[config.mk]
export PLATFORM = ihp-sg13g2
export DESIGN_NAME = bcd_seq_addsub
export DESIGN_NICKNAME = d
export VERILOG_FILES = /design/src/rtl/bcd_seq_addsub_pkg.sv /design/src/rtl/bcd_seq_addsub_digit_add.sv /design/src/rtl/bcd_seq_addsub.sv
export SDC_FILE = /design/constraint.sdc
export NUM_CORES = 1
export LEC_CHECK = 0
export BUFFER_PORTS_ARGS = -buffer_cell sg13g2_buf_2
export CAP_MARGIN = 20
export CORE_MARGIN = 20
export CORE_UTILIZATION = 45
export CTS_CLUSTER_SIZE = 6
export DETAILED_ROUTE_END_ITERATION = 8
export PLACE_DENSITY = 0.63
export SETUP_SLACK_MARGIN = 0.15
export SYNTH_ARGS = -nofsm -noshare
export SYNTH_HDL_FRONTEND = slang
export SYNTH_SLANG_ARGS = --single-unit
[constraint.sdc]
create_clock -name clk -period 1.9 [get_ports clk]
set_input_delay 0.38 -clock clk [delete_from_list [all_inputs] [get_ports clk]]
set_output_delay 0.38 -clock clk [all_outputs]
set_load 0.005 [all_outputs]
[src/rtl/bcd_seq_addsub_pkg.sv]
// Shared definitions for the sequential BCD adder/subtractor.
// Holds the FSM state encoding and the BCD digit constants.
// Imported by bcd_seq_addsub and bcd_digit_add.
package bcd_seq_addsub_pkg;

   typedef enum logic [1:0] {
      ST_IDLE = 2'd0,
      ST_RUN  = 2'd1,
      ST_DONE = 2'd2
   } state_t;

   // Largest legal BCD digit; also the base of the nine's complement
   localparam logic [3:0] BCD_MAX = 4'd9;
   // Correction added to a binary digit sum that overflowed past 9
   localparam logic [3:0] BCD_ADJ = 4'd6;

endpackage

[src/rtl/bcd_seq_addsub_digit_add.sv]
// Single BCD digit add with optional nine's-complement of b (subtract).
// Latency: combinational, zero cycles.
// Backpressure: none; pure function of its inputs.
module bcd_digit_add
   import bcd_seq_addsub_pkg::*;
(
   input  logic [3:0] a,
   input  logic [3:0] b,
   input  logic       cin,
   input  logic       sub,
   output logic [3:0] digit,
   output logic       cout
);

   logic [3:0] w_b_eff;
   logic [4:0] w_sum;

   // Select b or its nine's complement, form the 5-bit binary sum, then
   // apply the +6 decimal correction when the sum leaves the 0..9 range.
   // An illegal b (>9) wraps in the complement; the result is then
   // meaningless but well defined, which is all the caller relies on.
   always_comb begin
      w_b_eff = sub ? (BCD_MAX - b) : b;
      w_sum   = {1'b0, a} + {1'b0, w_b_eff} + {4'b0000, cin};
      if (w_sum > {1'b0, BCD_MAX}) begin
         digit = w_sum[3:0] + BCD_ADJ;
         cout  = 1'b1;
      end else begin
         digit = w_sum[3:0];
         cout  = 1'b0;
      end
   end

endmodule

[src/rtl/bcd_seq_addsub.sv]
// N-digit BCD add/subtract, one digit per clock, LSD first; optional invalid-digit check under BCD_DIGIT_CHECK_EN.
// Latency: start accepted at edge 0, done pulses in the cycle after edge DIGITS (DIGITS+1 cycles).
// Backpressure: none queued; start is only sampled in IDLE and ignored while busy or done.
module bcd_seq_addsub
   import bcd_seq_addsub_pkg::*;
#(
   parameter int DIGITS = 4,
   parameter int IDX_W  = 3
)
(
   input  logic                  clk,
   input  logic                  reset,
   input  logic                  start,
   input  logic                  op_sub,
   input  logic [4*DIGITS-1:0]   A,
   input  logic [4*DIGITS-1:0]   B,
   input  logic                  CI,
   output logic                  busy,
   output logic                  done,
   output logic [4*DIGITS-1:0]   RESULT,
   output logic                  CO,
   output logic                  ERR
);

   localparam logic [IDX_W-1:0] LAST_IDX = IDX_W'(DIGITS - 1);

   state_t              r_state;
   state_t              w_state_nxt;

   logic [4*DIGITS-1:0] r_a;
   logic [4*DIGITS-1:0] r_b;
   logic                r_sub;
   logic                r_carry;
   logic [IDX_W-1:0]    r_idx;
   logic [4*DIGITS-1:0] r_result;
   logic                r_co;

   logic                w_accept;
   logic                w_run;
   logic                w_last;
   logic [3:0]          w_a_dig;
   logic [3:0]          w_b_dig;
   logic [3:0]          w_digit;
   logic                w_cout;

   // Current operand digits, picked from the latched operands by index
   assign w_a_dig = r_a[r_idx*4 +: 4];
   assign w_b_dig = r_b[r_idx*4 +: 4];
   assign w_last  = (r_idx == LAST_IDX);

   bcd_digit_add u_digit (
      .a     (w_a_dig),
      .b     (w_b_dig),
      .cin   (r_carry),
      .sub   (r_sub),
      .digit (w_digit),
      .cout  (w_cout)
   );

   // State register; reset aborts any operation in flight
   always_ff @(posedge clk) begin
      if (reset) r_state <= ST_IDLE;
      else       r_state <= w_state_nxt;
   end

   // Next-state: IDLE waits for start, RUN walks the digits, DONE lasts one cycle
   always_comb begin
      w_state_nxt = r_state;
      case (r_state)
         ST_IDLE: if (start)  w_state_nxt = ST_RUN;
         ST_RUN:  if (w_last) w_state_nxt = ST_DONE;
         ST_DONE: w_state_nxt = ST_IDLE;
         default: w_state_nxt = ST_IDLE;
      endcase
   end

   // Outputs and datapath enables decoded from the current state
   always_comb begin
      busy     = 1'b0;
      done     = 1'b0;
      w_accept = 1'b0;
      w_run    = 1'b0;
      case (r_state)
         ST_IDLE: w_accept = start;
         ST_RUN: begin
            busy  = 1'b1;
            w_run = 1'b1;
         end
         ST_DONE: done = 1'b1;
         default: ;
      endcase
   end

   // Operand latch on accept, then one digit written and carry chained per RUN cycle.
   // Subtract seeds the carry with 1 to turn the nine's complement into ten's.
   always_ff @(posedge clk) begin
      if (reset) begin
         r_a      <= '0;
         r_b      <= '0;
         r_sub    <= 1'b0;
         r_carry  <= 1'b0;
         r_idx    <= '0;
         r_result <= '0;
         r_co     <= 1'b0;
      end else if (w_accept) begin
         r_a      <= A;
         r_b      <= B;
         r_sub    <= op_sub;
         r_carry  <= op_sub ? 1'b1 : CI;
         r_idx    <= '0;
         r_result <= '0;
         r_co     <= 1'b0;
      end else if (w_run) begin
         r_result[r_idx*4 +: 4] <= w_digit;
         r_carry                <= w_cout;
         r_idx                  <= r_idx + 1'b1;
         if (w_last) r_co <= w_cout;
      end
   end

   assign RESULT = r_result;
   assign CO     = r_co;

`ifdef BCD_DIGIT_CHECK_EN
   logic r_err;

   // Sticky flag for any non-BCD operand digit seen during this operation
   always_ff @(posedge clk) begin
      if (reset)         r_err <= 1'b0;
      else if (w_accept) r_err <= 1'b0;
      else if (w_run && ((w_a_dig > BCD_MAX) || (w_b_dig > BCD_MAX)))
                         r_err <= 1'b1;
   end

   assign ERR = r_err;
`else
   assign ERR = 1'b0;
`endif

endmodule

[ihp-sg13g2_excerpts/config.mk]
# Excerpt of ihp-sg13g2/config.mk
# A value set with ?= is a default, which the design's own settings replace.
export DONT_USE_CELLS += \
sg13g2_lgcp_1 \
sg13g2_sighold \
sg13g2_slgcp_1 \
sg13g2_dfrbp_2
export MIN_ROUTING_LAYER    ?= Metal2
export MAX_ROUTING_LAYER    ?= Metal5
[ihp-sg13g2_excerpts/tech.lef]
# Excerpt of ihp-sg13g2/lef/sg13g2_tech.lef
LAYER Metal1
  TYPE ROUTING ;
  DIRECTION HORIZONTAL ;
  PITCH 0.42 ;
  WIDTH 0.16 ;
END Metal1
LAYER Metal2
  TYPE ROUTING ;
  DIRECTION VERTICAL ;
  PITCH 0.48 ;
  WIDTH 0.20 ;
END Metal2
LAYER Metal3
  TYPE ROUTING ;
  DIRECTION HORIZONTAL ;
  PITCH 0.42 ;
  WIDTH 0.20 ;
END Metal3
LAYER Metal4
  TYPE ROUTING ;
  DIRECTION VERTICAL ;
  PITCH 0.48 ;
  WIDTH 0.20 ;
END Metal4
LAYER Metal5
  TYPE ROUTING ;
  DIRECTION HORIZONTAL ;
  PITCH 0.42 ;
  WIDTH 0.20 ;
END Metal5
# Excerpt of ihp-sg13g2/lef/sg13g2_stdcell.lef
SITE CoreSite
  CLASS CORE ;
  SIZE 0.48 BY 3.78 ;
END CoreSite
[ihp-sg13g2_excerpts/setRC.tcl]
# Excerpt of ihp-sg13g2/setRC.tcl
# Resistance in kohm and capacitance in pF, per um of wire. Final timing uses extracted values instead.
set_layer_rc -layer Metal2 -resistance 2.53519E-03 -capacitance 1.69121E-04
set_layer_rc -layer Metal3 -resistance 1.54329E-03 -capacitance 1.82832E-04
set_layer_rc -layer Metal4 -resistance 6.31424E-04 -capacitance 1.66454E-04
set_layer_rc -layer Metal5 -resistance 6.84051E-04 -capacitance 8.57431E-05
set_wire_rc -signal -resistance 2.07259E-03 -capacitance 1.73072E-04
set_wire_rc -clock -resistance 2.48603E-03 -capacitance 1.44812E-04
[ihp-sg13g2_excerpts/cells.lib]
/* Excerpt of the cell library that the flow read, with its values unchanged. It holds, for a
   selection of cell families, the type with the most instances after synthesis of the first run.
   Some cells of the worst setup path after synthesis of the first run are included. Delay tables
   are given for some arcs of that path, cut to the rows and columns near its slews and loads. Where
   several tables fit an arc's edges, the slowest sets its delay; tables that set no delay on this
   path are left out. Other cells, attributes and tables are omitted. */
/* ihp-sg13g2/lib/sg13g2_stdcell_typ_1p20V_25C.lib */
library (sg13g2_stdcell_typ_1p20V_25C) {
  delay_model : table_lookup;
  capacitive_load_unit (1,pf);
  leakage_power_unit : "1pW";
  time_unit : "1ns";
  voltage_unit : "1V";
  nom_temperature : 25;
  nom_voltage : 1.2;
  operating_conditions (sg13g2_stdcell_typ_1p20V_25C) {
    process : 1;
    temperature : 25;
    voltage : 1.2;
  }
  lu_table_template (TIMING_DELAY_7x7ds1) {
    variable_1 : input_net_transition;
    variable_2 : total_output_net_capacitance;
  }
  cell (sg13g2_a21oi_1) {
    area : 9.072;
    cell_leakage_power : 114.477;
    pin (Y) {
      direction : "output";
      function : "!((A1*A2)+B1)";
    }
    pin (A1) {
      direction : "input";
      capacitance : 0.00301392;
    }
    pin (A2) {
      direction : "input";
      capacitance : 0.00304949;
    }
    pin (B1) {
      direction : "input";
      capacitance : 0.00287829;
    }
  }
  cell (sg13g2_and2_1) {
    area : 9.072;
    pin (X) {
      direction : "output";
      function : "(A*B)";
      timing () {
        related_pin : "A";
        timing_sense : positive_unate;
        timing_type : combinational;
        cell_fall (TIMING_DELAY_7x7ds1) {
          index_1 ("0.0186, 0.0966, 0.174");
          index_2 ("0.001, 0.0234, 0.039");
          values ( \
            "0.0563805, 0.112298, 0.147222", \
            "0.0899375, 0.147249, 0.182314", \
            "0.110853, 0.169767, 0.205039" \
          );
        }
      }
    }
    pin (A) {
      direction : "input";
      capacitance : 0.00254256;
    }
    pin (B) {
      direction : "input";
      capacitance : 0.00253612;
    }
  }
  cell (sg13g2_dfrbpq_1) {
    area : 48.9888;
    cell_leakage_power : 510.516;
    pin (Q) {
      direction : "output";
      function : "IQ";
    }
    pin (CLK) {
      direction : "input";
      capacitance : 0.00276968;
    }
    pin (D) {
      direction : "input";
      capacitance : 0.00141962;
    }
    pin (RESET_B) {
      direction : "input";
      capacitance : 0.00508666;
    }
    ff (IQ,IQN) {
      clear : "RESET_B'";
      clocked_on : "CLK";
      next_state : "D";
    }
  }
  cell (sg13g2_mux2_1) {
    area : 18.144;
    pin (X) {
      direction : "output";
      function : "(!S*A0)+(S*A1)";
      timing () {
        related_pin : "S";
        timing_sense : positive_unate;
        timing_type : combinational;
        when : "(!A0 * A1)";
        cell_fall (TIMING_DELAY_7x7ds1) {
          index_1 ("0.0186, 0.0966, 0.174");
          index_2 ("0.001, 0.0234");
          values ( \
            "0.108231, 0.174103", \
            "0.13872, 0.20482", \
            "0.160688, 0.228133" \
          );
        }
      }
    }
    pin (A0) {
      direction : "input";
      capacitance : 0.00278055;
    }
    pin (A1) {
      direction : "input";
      capacitance : 0.00288461;
    }
    pin (S) {
      direction : "input";
      capacitance : 0.00505031;
    }
  }
  cell (sg13g2_nand2_1) {
    area : 7.2576;
    cell_leakage_power : 81.2456;
    pin (Y) {
      direction : "output";
      function : "!(A*B)";
    }
    pin (A) {
      direction : "input";
      capacitance : 0.00288593;
    }
    pin (B) {
      direction : "input";
      capacitance : 0.00297812;
    }
  }
  cell (sg13g2_o21ai_1) {
    area : 9.072;
    pin (Y) {
      direction : "output";
      function : "!((A1+A2)*B1)";
      timing () {
        related_pin : "B1";
        timing_sense : negative_unate;
        timing_type : combinational;
        when : "(!A1 * A2)";
        cell_fall (TIMING_DELAY_7x7ds1) {
          index_1 ("0.0186, 0.0966");
          index_2 ("0.001, 0.0234");
          values ( \
            "0.0305325, 0.125421", \
            "0.0513187, 0.164905" \
          );
        }
      }
    }
    pin (A1) {
      direction : "input";
      capacitance : 0.00337155;
    }
    pin (A2) {
      direction : "input";
      capacitance : 0.0033406;
    }
    pin (B1) {
      direction : "input";
      capacitance : 0.00320963;
    }
  }
  cell (sg13g2_xnor2_1) {
    area : 14.5152;
    pin (Y) {
      direction : "output";
      function : "!(A^B)";
      timing () {
        related_pin : "B";
        timing_sense : positive_unate;
        timing_type : combinational;
        when : "A";
        cell_fall (TIMING_DELAY_7x7ds1) {
          index_1 ("0.0186, 0.0966");
          index_2 ("0.001, 0.0234");
          values ( \
            "0.0719399, 0.16319", \
            "0.103958, 0.197621" \
          );
        }
      }
    }
    pin (A) {
      direction : "input";
      capacitance : 0.00562179;
    }
    pin (B) {
      direction : "input";
      capacitance : 0.00508831;
    }
  }
}
# Cells and area after synthesis of the first run, for the excerpt's cell types
# synth_cells_by_type
cell_type	count	area_um2
nand2_1	90	653.2
dfrbpq_1	56	2743.4
a21oi_1	55	499.0
o21ai_1	22	199.6
and2_1	11	99.8
xnor2_1	8	116.1
mux2_1	5	90.7
types not in the excerpt (26)	140	1629.3
all cells	387	6031.0

# Cell delays on the worst setup path before layout of the first run
# OpenSTA, ideal clock, no wires.
# synth_launch
kind	register to register
launch_clock_arrival_ns	0.0000
# synth_path_arcs
cell_type	arc	edges	input_slew_ns	fanout	output_load_pF	cell_delay_ns	t_out_ns
dfrbpq_1	CLK to Q	rise to rise	0.0000	1	0.0087	0.1698	0.1698
buf_8	A to X	rise to rise	0.0467	5	0.0372	0.0838	0.2535
mux4_1	S0 to X	rise to fall	0.0330	5	0.0184	0.2649	0.5184
xnor2_1	B to Y	fall to fall	0.0855	1	0.0029	0.1074	0.6259
a221oi_1	B1 to Y	fall to rise	0.0422	1	0.0027	0.1185	0.7444
buf_2	A to X	rise to rise	0.1034	9	0.0276	0.1371	0.8815
o21ai_1	B1 to Y	rise to fall	0.0687	4	0.0103	0.0884	0.9698
and2_1	A to X	fall to fall	0.0824	2	0.0083	0.1024	1.0722
mux2_1	S to X	fall to fall	0.0376	1	0.0030	0.1214	1.1936
a221oi_1	A2 to Y	fall to rise	0.0363	4	0.0120	0.2241	1.4177
a21oi_1	A1 to Y	rise to fall	0.2177	1	0.0014	0.0966	1.5143
# synth_path_end
arrival_time_ns	1.5143
required_time_ns	1.7577
setup_slack_ns	0.2434

==> flow_summary_export.csv, run 1 <==
group,metric,value,unit
detailed_routing,metal3_wirelength,5030,um
die,core_area,12600,um^2
worst_hold_path,hold_path_end,"r_a[10]",
clock_network,htreeDepth,3,
logic_synthesis,synth_most_common_cell,"nand2_1",
logic_synthesis,synth_seq_area_share,45.5,%
clock_network,clk_latency,0.24,ns
global_routing,grt_pass1_vias,3057,
logic_synthesis,synthTopCellsByArea,"dfrbpq_1 (45%), nand2_1 (11%), a21oi_1 (8.3%)",
detailed_routing,vias,2946,
final_layout,nets,567,
setup_path,critPathMaxStageDelay,0.26,ns
place,gp_congestion,0.499,
sta,fin_skew,0.00452,ns
final_layout,syn2layout_area_growth,20.9,%
job,maxCapViolCount,0,
place,place_area,6980,um^2
setup_path,reg2reg_depth,11,
setup_path,crit_start,"r_idx[1]",
sta,min_period,1.71,ns
setup_path,reg2reg_slack,0.19,ns
setup_path,required,2.03,ns
sta,fin_crit_sh,90.0,%
final_layout,drive_gt1_share,18.0,%
setup_path,worst-path-buf-inv,3,
clock_network,clkTransAtPathRegs,0.05,ns
logic_synthesis,yosysWarnings,1,
sta,slew_violations,0,
setup_path,start_kind,"register",
detailed_routing,drc_errors,0,
clock_network,cts_buffers,9,
global_routing,track_usage,6.81,%
final_layout,final_cell_area,7290,um^2
final_layout,post-route-util,57.7,%
sta,finalSetupViolations,0,
logic_synthesis,syn_inst,387,
power,p_per_area,337,nW/um^2
detailed_routing,drt_iter0_markers,116,
setup_path,slowest_stage,"mux4_1",
die,dieArea,24300,um^2
global_routing,grt_overflow,0,
setup_path,r2r-start,"r_idx[1]",
clock_network,cts_root_buf,"buf_4",
setup_path,arrival,1.84,ns
detailed_routing,dr_wl_metal4,277,um
detailed_routing,via_per_inst,5.58,
setup_path,cp_common_cell,"buf_2",
setup_path,r2r_end,"RESULT[14]",
setup_path,cp-end-kind,"register",
power,ir_worst_vdd,4150,uV
sta,final_hold_viol_count,0,
place,place_ws,0.0350,ns
sta,fin_tns_setup,0,ns
die,start_util,47.8,%
final_layout,antenna_cells,0,
detailed_routing,top_layer_used,"Metal4",
place,dp_hpwl,9620,um
clock_network,cts_tree,"done",
logic_synthesis,synth_area,6030,um^2
sta,rsz0062_at_grt,"true",
die,io_pins,57,
detailed_routing,dr.pass1.iters,4,
global_routing,grt_start_max_net_pins,9,
power,p_leak,357,nW
logic_synthesis,synth-seq-cells,56,
detailed_routing,wirelength,11900,um
setup_path,path_delay_family,"compound AO/OA/AOI/OAI gates",
sta,slew_headroom,87.1,%
logic_synthesis,synthFlopType,"dfrbpq_1",
sta,postLayoutSetupSlackWorst,0.190,ns
worst_hold_path,hold_class,"in -> reg",
sta,tightest_slew,0.322,ns
die,chipWidth,156,um
detailed_routing,ant_nets,0,
clock_network,hold_buffers,0,
sta,drv_fanout,0,
sta,fmax,585,MHz
clock_network,clock_path_buffers,2,
logic_synthesis,ys_types,33,
setup_path,path_cells,"mux4_1 > buf_2 > and3_1 > a221oi_1 > buf_2 > o21ai_1 > and2_1 > mux2_1 > a221oi_1 > buf_2 > a21oi_1",
setup_path,worstSetupPathType,"reg -> reg",
run_status,outcome,"finished, final reports clean",
worst_hold_path,worstHoldPathCells,3,
clock_network,cts_sinks,56,
worst_hold_path,min_from,"A[10]",
logic_synthesis,post_synth.cell_area_avg,15.6,um^2
global_routing,grt_pass1_wl,18800,um
power,p_total,2.46,mW
die,die_h,156,um
global_routing,antenna_found_initial,0,
logic_synthesis,yosysTopAreaCell,"dfrbpq_1",
logic_synthesis,synth_top_area_share,45.5,%
logic_synthesis,synth_commonest_cells,"nand2_1 (90), dfrbpq_1 (56), a21oi_1 (55), nor2_1 (26)",
die,row_count,29,
place,portBuffers,55,
die,taps,0,
setup_path,worst-path-max-fanout,4,
detailed_routing,wl_metal2,6630,um
detailed_routing,wl_per_cell,22.6,um
## registers in the layout (all words and copies together), names as in the netlist
register / count
RESULT: 16
r_a: 16
r_b: 16
r_idx: 3
r_state: 2
CO: 1
r_carry: 1
r_sub: 1
## tightest hold or removal path: stages
cell	delay, ns
buf_2	0.06
nand2_1	0.03
a21oi_1	0.05
## what timing repair did
item / CTS / global route
setup buffers: 2 / 8
resized for setup: 10 / 18
pin swaps: 2 / 9
setup endpoints to repair: 14 / 14
## how the worst max path moves through the flow
stage	slack (ns)	end	cells past startpoint
after floorplan	0.24	RESULT[2]	10
after global placement	0.07	RESULT[2]	9
after detailed placement	0.03	RESULT[10]	10
after CTS	0.15	RESULT[10]	11
after global routing	0.1	RESULT[14]	11
final	0.19	RESULT[14]	11
## layout make-up
cell class,count,area (um^2)
Timing Repair Buffer,104,951
Tie cell,57,414
Clock buffer,9,131
Sequential cell,56,2750
Inverter,9,50.8
Multi-Input combinational cell,293,3000
Fill cell,739,5340
## through the flow
step                      cells  hold slack [ns]
after detailed placement    509            0.294
after floorplan             442            0.277
after global placement      509            0.290
after global routing        528            0.283
final                       528            0.304
after CTS                   520            0.294
## per-layer routing
metal / vias to the layer above / track usage [%]
Metal1: 1613 / -
Metal2: 1287 / 17.4
Metal3: 46 / 10.6
Metal4: 0 / 0.0763
Metal5: - / 0
## logic make-up (layout without fill, tap and decap cells)
logic type	count (synthesis)	after routing	share of synthesized area (%)
and+or+nand+nor	173	173	23.5
AOI/OAI and AO/OA	92	92	14.9
DFF	56	56	45.5
buffers and inverters	36	122	4.93
muxes	15	15	7.82
xor gates and xnor gates	13	13	3.13
other	2	57	0.241
## placed cells by master (no fill, tap or decap), types with 22 or more instances in the layout
cell      count
nand2_1      89
a21oi_1      53
dfrbpq_1     53
buf_1        31
o21ai_1      22
tiehi        56
nor2_1       26
buf_2        68
## where the power goes
part / switching [mW] / total (mW) / internal [mW]
registers: 0.0255 / 1.68 / 1.65
clock network: 0.249 / 0.424 / 0.175
logic: 0.194 / 0.355 / 0.160
(Power assumes the default switching activity.)
==> inputs of run 2 (changes only) <==
--- a/config.mk
+++ b/config.mk
@@ -7,11 +7,13 @@
 export LEC_CHECK = 0
 export BUFFER_PORTS_ARGS = -buffer_cell sg13g2_buf_2
 export CAP_MARGIN = 20
+export CORE_ASPECT_RATIO = 1.2
 export CORE_MARGIN = 20
 export CORE_UTILIZATION = 45
+export CTS_BUF_LIST = sg13g2_buf_8
 export CTS_CLUSTER_SIZE = 6
 export DETAILED_ROUTE_END_ITERATION = 8
-export PLACE_DENSITY = 0.63
+export PLACE_DENSITY_LB_ADDON = 0.15
 export SETUP_SLACK_MARGIN = 0.15
 export SYNTH_ARGS = -nofsm -noshare
 export SYNTH_HDL_FRONTEND = slang
==> flow_summary_export.csv, run 2 (synthesis gave the netlist of run 1 again) <==
group,metric,value,unit
global_routing,grt_overflow,0,
global_routing,track_usage,6.70,%
setup_path,r2r-start,"r_idx[1]",
final_layout,nets,575,
die,row_count,32,
worst_hold_path,hold_class,"reg -> reg",
detailed_routing,wirelength,11900,um
sta,postLayoutSetupSlackWorst,0.172,ns
setup_path,path_cells,"mux4_1 > buf_1 > a21oi_2 > nor2_1 > o21ai_1 > and2_1 > mux2_1 > a221oi_1 > buf_2 > a21oi_1",
place,dp_hpwl,9720,um
place,place_ws,0.0119,ns
sta,slew_headroom,84.3,%
clock_network,clock_path_buffers,2,
detailed_routing,ant_nets,0,
setup_path,crit_start,"r_idx[1]",
setup_path,required,1.94,ns
job,maxCapViolCount,0,
final_layout,final_common_cell,"nand2_1",
setup_path,start_kind,"register",
die,dieArea,24300,um^2
place,portBuffers,55,
die,chipWidth,146,um
setup_path,worst-path-max-fanout,4,
detailed_routing,dr.pass1.iters,4,
global_routing,grt_pass1_wl,18900,um
final_layout,antenna_cells,0,
sta,final_hold_viol_count,0,
clock_network,cts_sinks,56,
final_layout,layout_common_cells,"nand2_1 (89), buf_2 (63), tiehi (56)",
sta,slew_violations,0,
detailed_routing,vias,3050,
detailed_routing,wl_per_cell,22.2,um
final_layout,fill_cells,727,
detailed_routing,drt_iter0_markers,138,
power,p_leak,361,nW
setup_path,critPathMaxStageDelay,0.26,ns
final_layout,final_cell_area,7380,um^2
sta,min_period,1.73,ns
clock_network,cts_buffers,9,
global_routing,antenna_found_initial,0,
sta,fmax,579,MHz
global_routing,grt_start_max_net_pins,9,
setup_path,slowest_stage,"mux4_1",
sta,fin_skew,0.00454,ns
clock_network,clkTransAtPathRegs,0.03,ns
die,core_area,12700,um^2
clock_network,htreeDepth,3,
final_layout,syn2layout_area_growth,22.3,%
sta,drv_fanout,0,
run_status,outcome,"finished, final reports clean",
global_routing,grt_pass1_vias,3061,
die,taps,0,
sta,fin_tns_setup,0,ns
setup_path,reg2reg_slack,0.17,ns
worst_hold_path,min_from,"r_a[0]",
sta,finalSetupViolations,0,
power,p_per_area,360,nW/um^2
die,io_pins,57,
sta,fin_crit_sh,90.9,%
setup_path,worstSetupPathType,"reg -> reg",
sta,rsz0062_at_grt,"true",
die,start_util,47.4,%
sta,tightest_slew,0.393,ns
clock_network,cts_tree,"done",
die,die_h,167,um
place,gp_congestion,0.519,
setup_path,cp-end-kind,"register",
detailed_routing,drc_errors,0,
place,place_area,6990,um^2
final_layout,drive_gt1_share,16.0,%
clock_network,clk_latency,0.17,ns
power,ir_worst_vdd,3280,uV
final_layout,multi_input_area,3000,um^2
clock_network,cts_root_buf,"buf_8",
setup_path,arrival,1.77,ns
final_layout,seqCellArea,2750,um^2
detailed_routing,via_per_inst,5.69,
run 2: cell types whose count changed in the layout (fill, tap and decap cells not counted), sizes merged:
cell	change
buf	+8
run 2: cell type report:
type,count,share of cell area [%]
inverter,9,0.664
tie,57,5.61
multi-input combinational,293,40.7
timing repair buffer,112,12.9
sequential,56,37.2
clock buffer,9,2.88
run 2: layer usage:
layer   GRT usage, %  wire length, um
Metal5             0               11
Metal4             0              278
Metal3          10.1             4940
Metal2          17.6             6680
run 2: critical path: cells and delay by family, from the launching register on:
| kind | cells | cell delay (ns) |
|---|---|---|
| AND/OR/NAND/NOR | 2 | 0.22 |
| AO/OA/AOI/OAI | 4 | 0.50 |
| buffers and inverters | 2 | 0.23 |
| flip-flops | 1 | 0.21 |
| multiplexers | 2 | 0.43 |
run 2: final timing paths:
check                             endpoint  depth (start not counted)
worst max-delay path            RESULT[14]                         10
worst min register to register      r_a[0]                          2
worst min-delay path                r_a[0]                          2
worst max register to register  RESULT[14]                         10
run 2: power by group:
group          total [mW]  switching (mW)  internal (mW)
clock network       0.617           0.268          0.349
logic               0.352           0.195          0.157
registers            1.69          0.0259           1.66
total                2.65           0.489           2.16
run 2: what timing repair did:
action | 4_1_cts | 5_1_grt
setup endpoints to repair | 14 | 12
cloned | 0 | 0
gates resized for setup | 11 | 8
setup buffers | 9 | 6
pin swaps | 2 | 9
hold buffers | 0 | 0
run 2: metrics by stage:
stage	std cells	utilization (%)	power (mW)	hold WS, ns
6_report	536	58.0	2.65	0.292
5_1_grt	536	58.0	2.76	0.311
4_1_cts	530	57.4	2.67	0.297
3_5_place_dp	512	55.0	2.03	0.288
3_3_place_gp	512	55.0	2.02	0.290
2_1_floorplan	442	-	1.93	0.277
==> inputs of run 3 (changes only) <==
--- a/config.mk
+++ b/config.mk
@@ -9,7 +9,7 @@
 export CAP_MARGIN = 20
 export CORE_ASPECT_RATIO = 1.2
 export CORE_MARGIN = 20
-export CORE_UTILIZATION = 45
+export CORE_UTILIZATION = 50
 export CTS_BUF_LIST = sg13g2_buf_8
 export CTS_CLUSTER_SIZE = 6
 export DETAILED_ROUTE_END_ITERATION = 8
==> flow_summary_export.csv, run 3 (synthesis gave the netlist of run 1 again) <==
group,metric,value,unit
run_status,outcome,"finished, final reports clean",
sta,drv_fanout,0,
detailed_routing,wl_per_cell,22.0,um
setup_path,cp.depth,10,
worst_hold_path,worstHoldPathCells,2,
power,swShare,18.4,%
place,gp_congestion,0.529,
die,start_util,51.6,%
clock_network,htreeDepth,3,
clock_network,clkTransAtPathRegs,0.03,ns
power,ir_worst_vdd,6880,uV
setup_path,required,1.94,ns
sta,slew_headroom,85.0,%
setup_path,reg2reg_depth,10,
sta,fin_crit_sh,91.5,%
detailed_routing,ant_nets,0,
die,core_area,11700,um^2
setup_path,critPathMaxStageDelay,0.31,ns
final_layout,nets,569,
global_routing,track_usage,7.31,%
detailed_routing,top_layer_used,"Metal4",
die,chipWidth,140,um
final_layout,layout_common_cells,"nand2_1 (88), buf_2 (63), tiehi (56)",
final_layout,syn2layout_area_growth,22.1,%
sta,rsz0062_at_grt,"true",
final_layout,post-route-util,62.9,%
setup_path,path_cells,"mux4_1 > xnor2_1 > a221oi_1 > buf_2 > nand3_1 > and2_1 > nand2b_1 > a221oi_1 > buf_2 > a21oi_1",
sta,min_period,1.74,ns
die,dieArea,22500,um^2
power,p_sw,0.488,mW
die,row_count,31,
sta,fmax,575,MHz
clock_network,cts_buffers,9,
sta,fin_tns_setup,0,ns
detailed_routing,vias,3018,
setup_path,path_delay_family,"compound AO/OA/AOI/OAI gates",
setup_path,slowest_stage,"mux4_1",
die,die_h,160,um
die,io_pins,57,
job,maxCapViolCount,0,
setup_path,cp-end-kind,"register",
detailed_routing,dr_wl_metal4,393,um
final_layout,final_cells,530,
worst_hold_path,hold_class,"reg -> reg",
power,p_leak,303,nW
place,portBuffers,55,
final_layout,antenna_cells,0,
global_routing,grt_overflow,0,
detailed_routing,via_per_inst,5.69,
power,power_frac_clock,23.3,%
detailed_routing,drc_errors,0,
detailed_routing,dr.pass1.iters,4,
setup_path,start_kind,"register",
die,taps,0,
setup_path,worst-path-max-fanout,6,
place,dp_hpwl,9450,um
global_routing,grt_start_max_net_pins,9,
clock_network,cts_root_buf,"buf_8",
power,p_int,2.16,mW
detailed_routing,drt_iter0_markers,130,
clock_network,clock_path_buffers,2,
setup_path,worstSetupPathType,"reg -> reg",
power,seq_power_share,63.5,%
clock_network,cts_tree,"done",
global_routing,grt_pass1_wl,18700,um
sta,fin_skew,0.00314,ns
clock_network,hold_buffers,0,
sta,tightest_slew,0.376,ns
detailed_routing,metal3_wirelength,4750,um
place,dp_cells,512,
power,pwr-share-comb,13.2,%
final_layout,final_common_cell,"nand2_1",
global_routing,antenna_found_initial,0,
global_routing,grt_pass1_vias,3039,
sta,final_hold_viol_count,0,
setup_path,arrival,1.78,ns
setup_path,worst-path-buf-inv,2,
power,p_total,2.65,mW
final_layout,drive_gt1_share,17.0,%
power,p_per_area,360,nW/um^2
sta,finalSetupViolations,0,
clock_network,clk_latency,0.18,ns
detailed_routing,wirelength,11600,um
clock_network,cts_sinks,56,
detailed_routing,wl_metal2,6490,um
sta,slew_violations,0,
-- run 3: cell types whose count changed in the layout (fill, tap and decap cells not counted) --
cell     previous run  this run
buf_8              10        11
a21oi_2             5         7
a21oi_1            51        49
buf_1              47        40
nand2_2             2         3
nand2_1            89        88
-- run 3: worst reg2reg max path: stages, from the launching register on --
cell and delay (ns):
dfrbpq_2 0.20, mux4_1 0.31, xnor2_1 0.12, a221oi_1 0.14, buf_2 0.14, nand3_1 0.12, and2_1 0.14, nand2b_1 0.09
a221oi_1 0.16, buf_2 0.13, a21oi_1 0.06
-- run 3: cell type report --
type | count | area, um^2
fillers | 632 | 4330
inverters | 9 | 49.0
repair buffers | 106 | 924
clock buffers | 9 | 212
flip-flops and latches | 56 | 2750
multi-input cells | 293 | 3020
tie cells | 57 | 414
-- run 3: what timing repair did --
| action | 4_1_cts | 5_1_grt |
|---|---|---|
| pin swaps | 1 | 6 |
| setup buffers | 2 | 7 |
| gates resized for setup | 2 | 21 |
| endpoints found under the setup margin | 14 | 14 |
-- run 3: path summary, 6_finish.rpt --
kind	startpoint	to	slack (ns)
worst min-delay path	r_b[0]	r_b[0]	0.30
worst max-delay path	r_idx[1]	RESULT[14]	0.16
worst max register to register	r_idx[1]	RESULT[14]	0.16
worst min register to register	r_b[0]	r_b[0]	0.30
-- run 3: stage by stage --
| step | cell area, um^2 | hold WS (ns) | worst slack, ns |
|---|---|---|---|
| after floorplan | 6430 | 0.277 | 0.243 |
| after global placement | 7000 | 0.292 | 0.0515 |
| after detailed placement | 7000 | 0.296 | 0.0433 |
| after CTS | 7230 | 0.304 | 0.147 |
| after global routing | 7360 | 0.314 | 0.0838 |
| final | 7360 | 0.298 | 0.161 |
-- run 3: power groups by stage --
| stage | registers [mW] | logic, mW | clock network [mW] |
|---|---|---|---|
| 3_5_place_dp | 1.70 | 0.328 | 0 |
| 6_report | 1.68 | 0.351 | 0.618 |
| 2_1_floorplan | 1.69 | 0.242 | 0 |
| 3_3_place_gp | 1.70 | 0.323 | 0 |
| 4_1_cts | 1.68 | 0.331 | 0.637 |
| 5_1_grt | 1.69 | 0.388 | 0.679 |
-- run 3: metal layers --
metal / GRT usage, % / vias to the layer above
Metal3: 10.4 / 52
Metal1: - / 1621
Metal5: 0 / -
Metal2: 20.0 / 1345
Metal4: 0 / 0
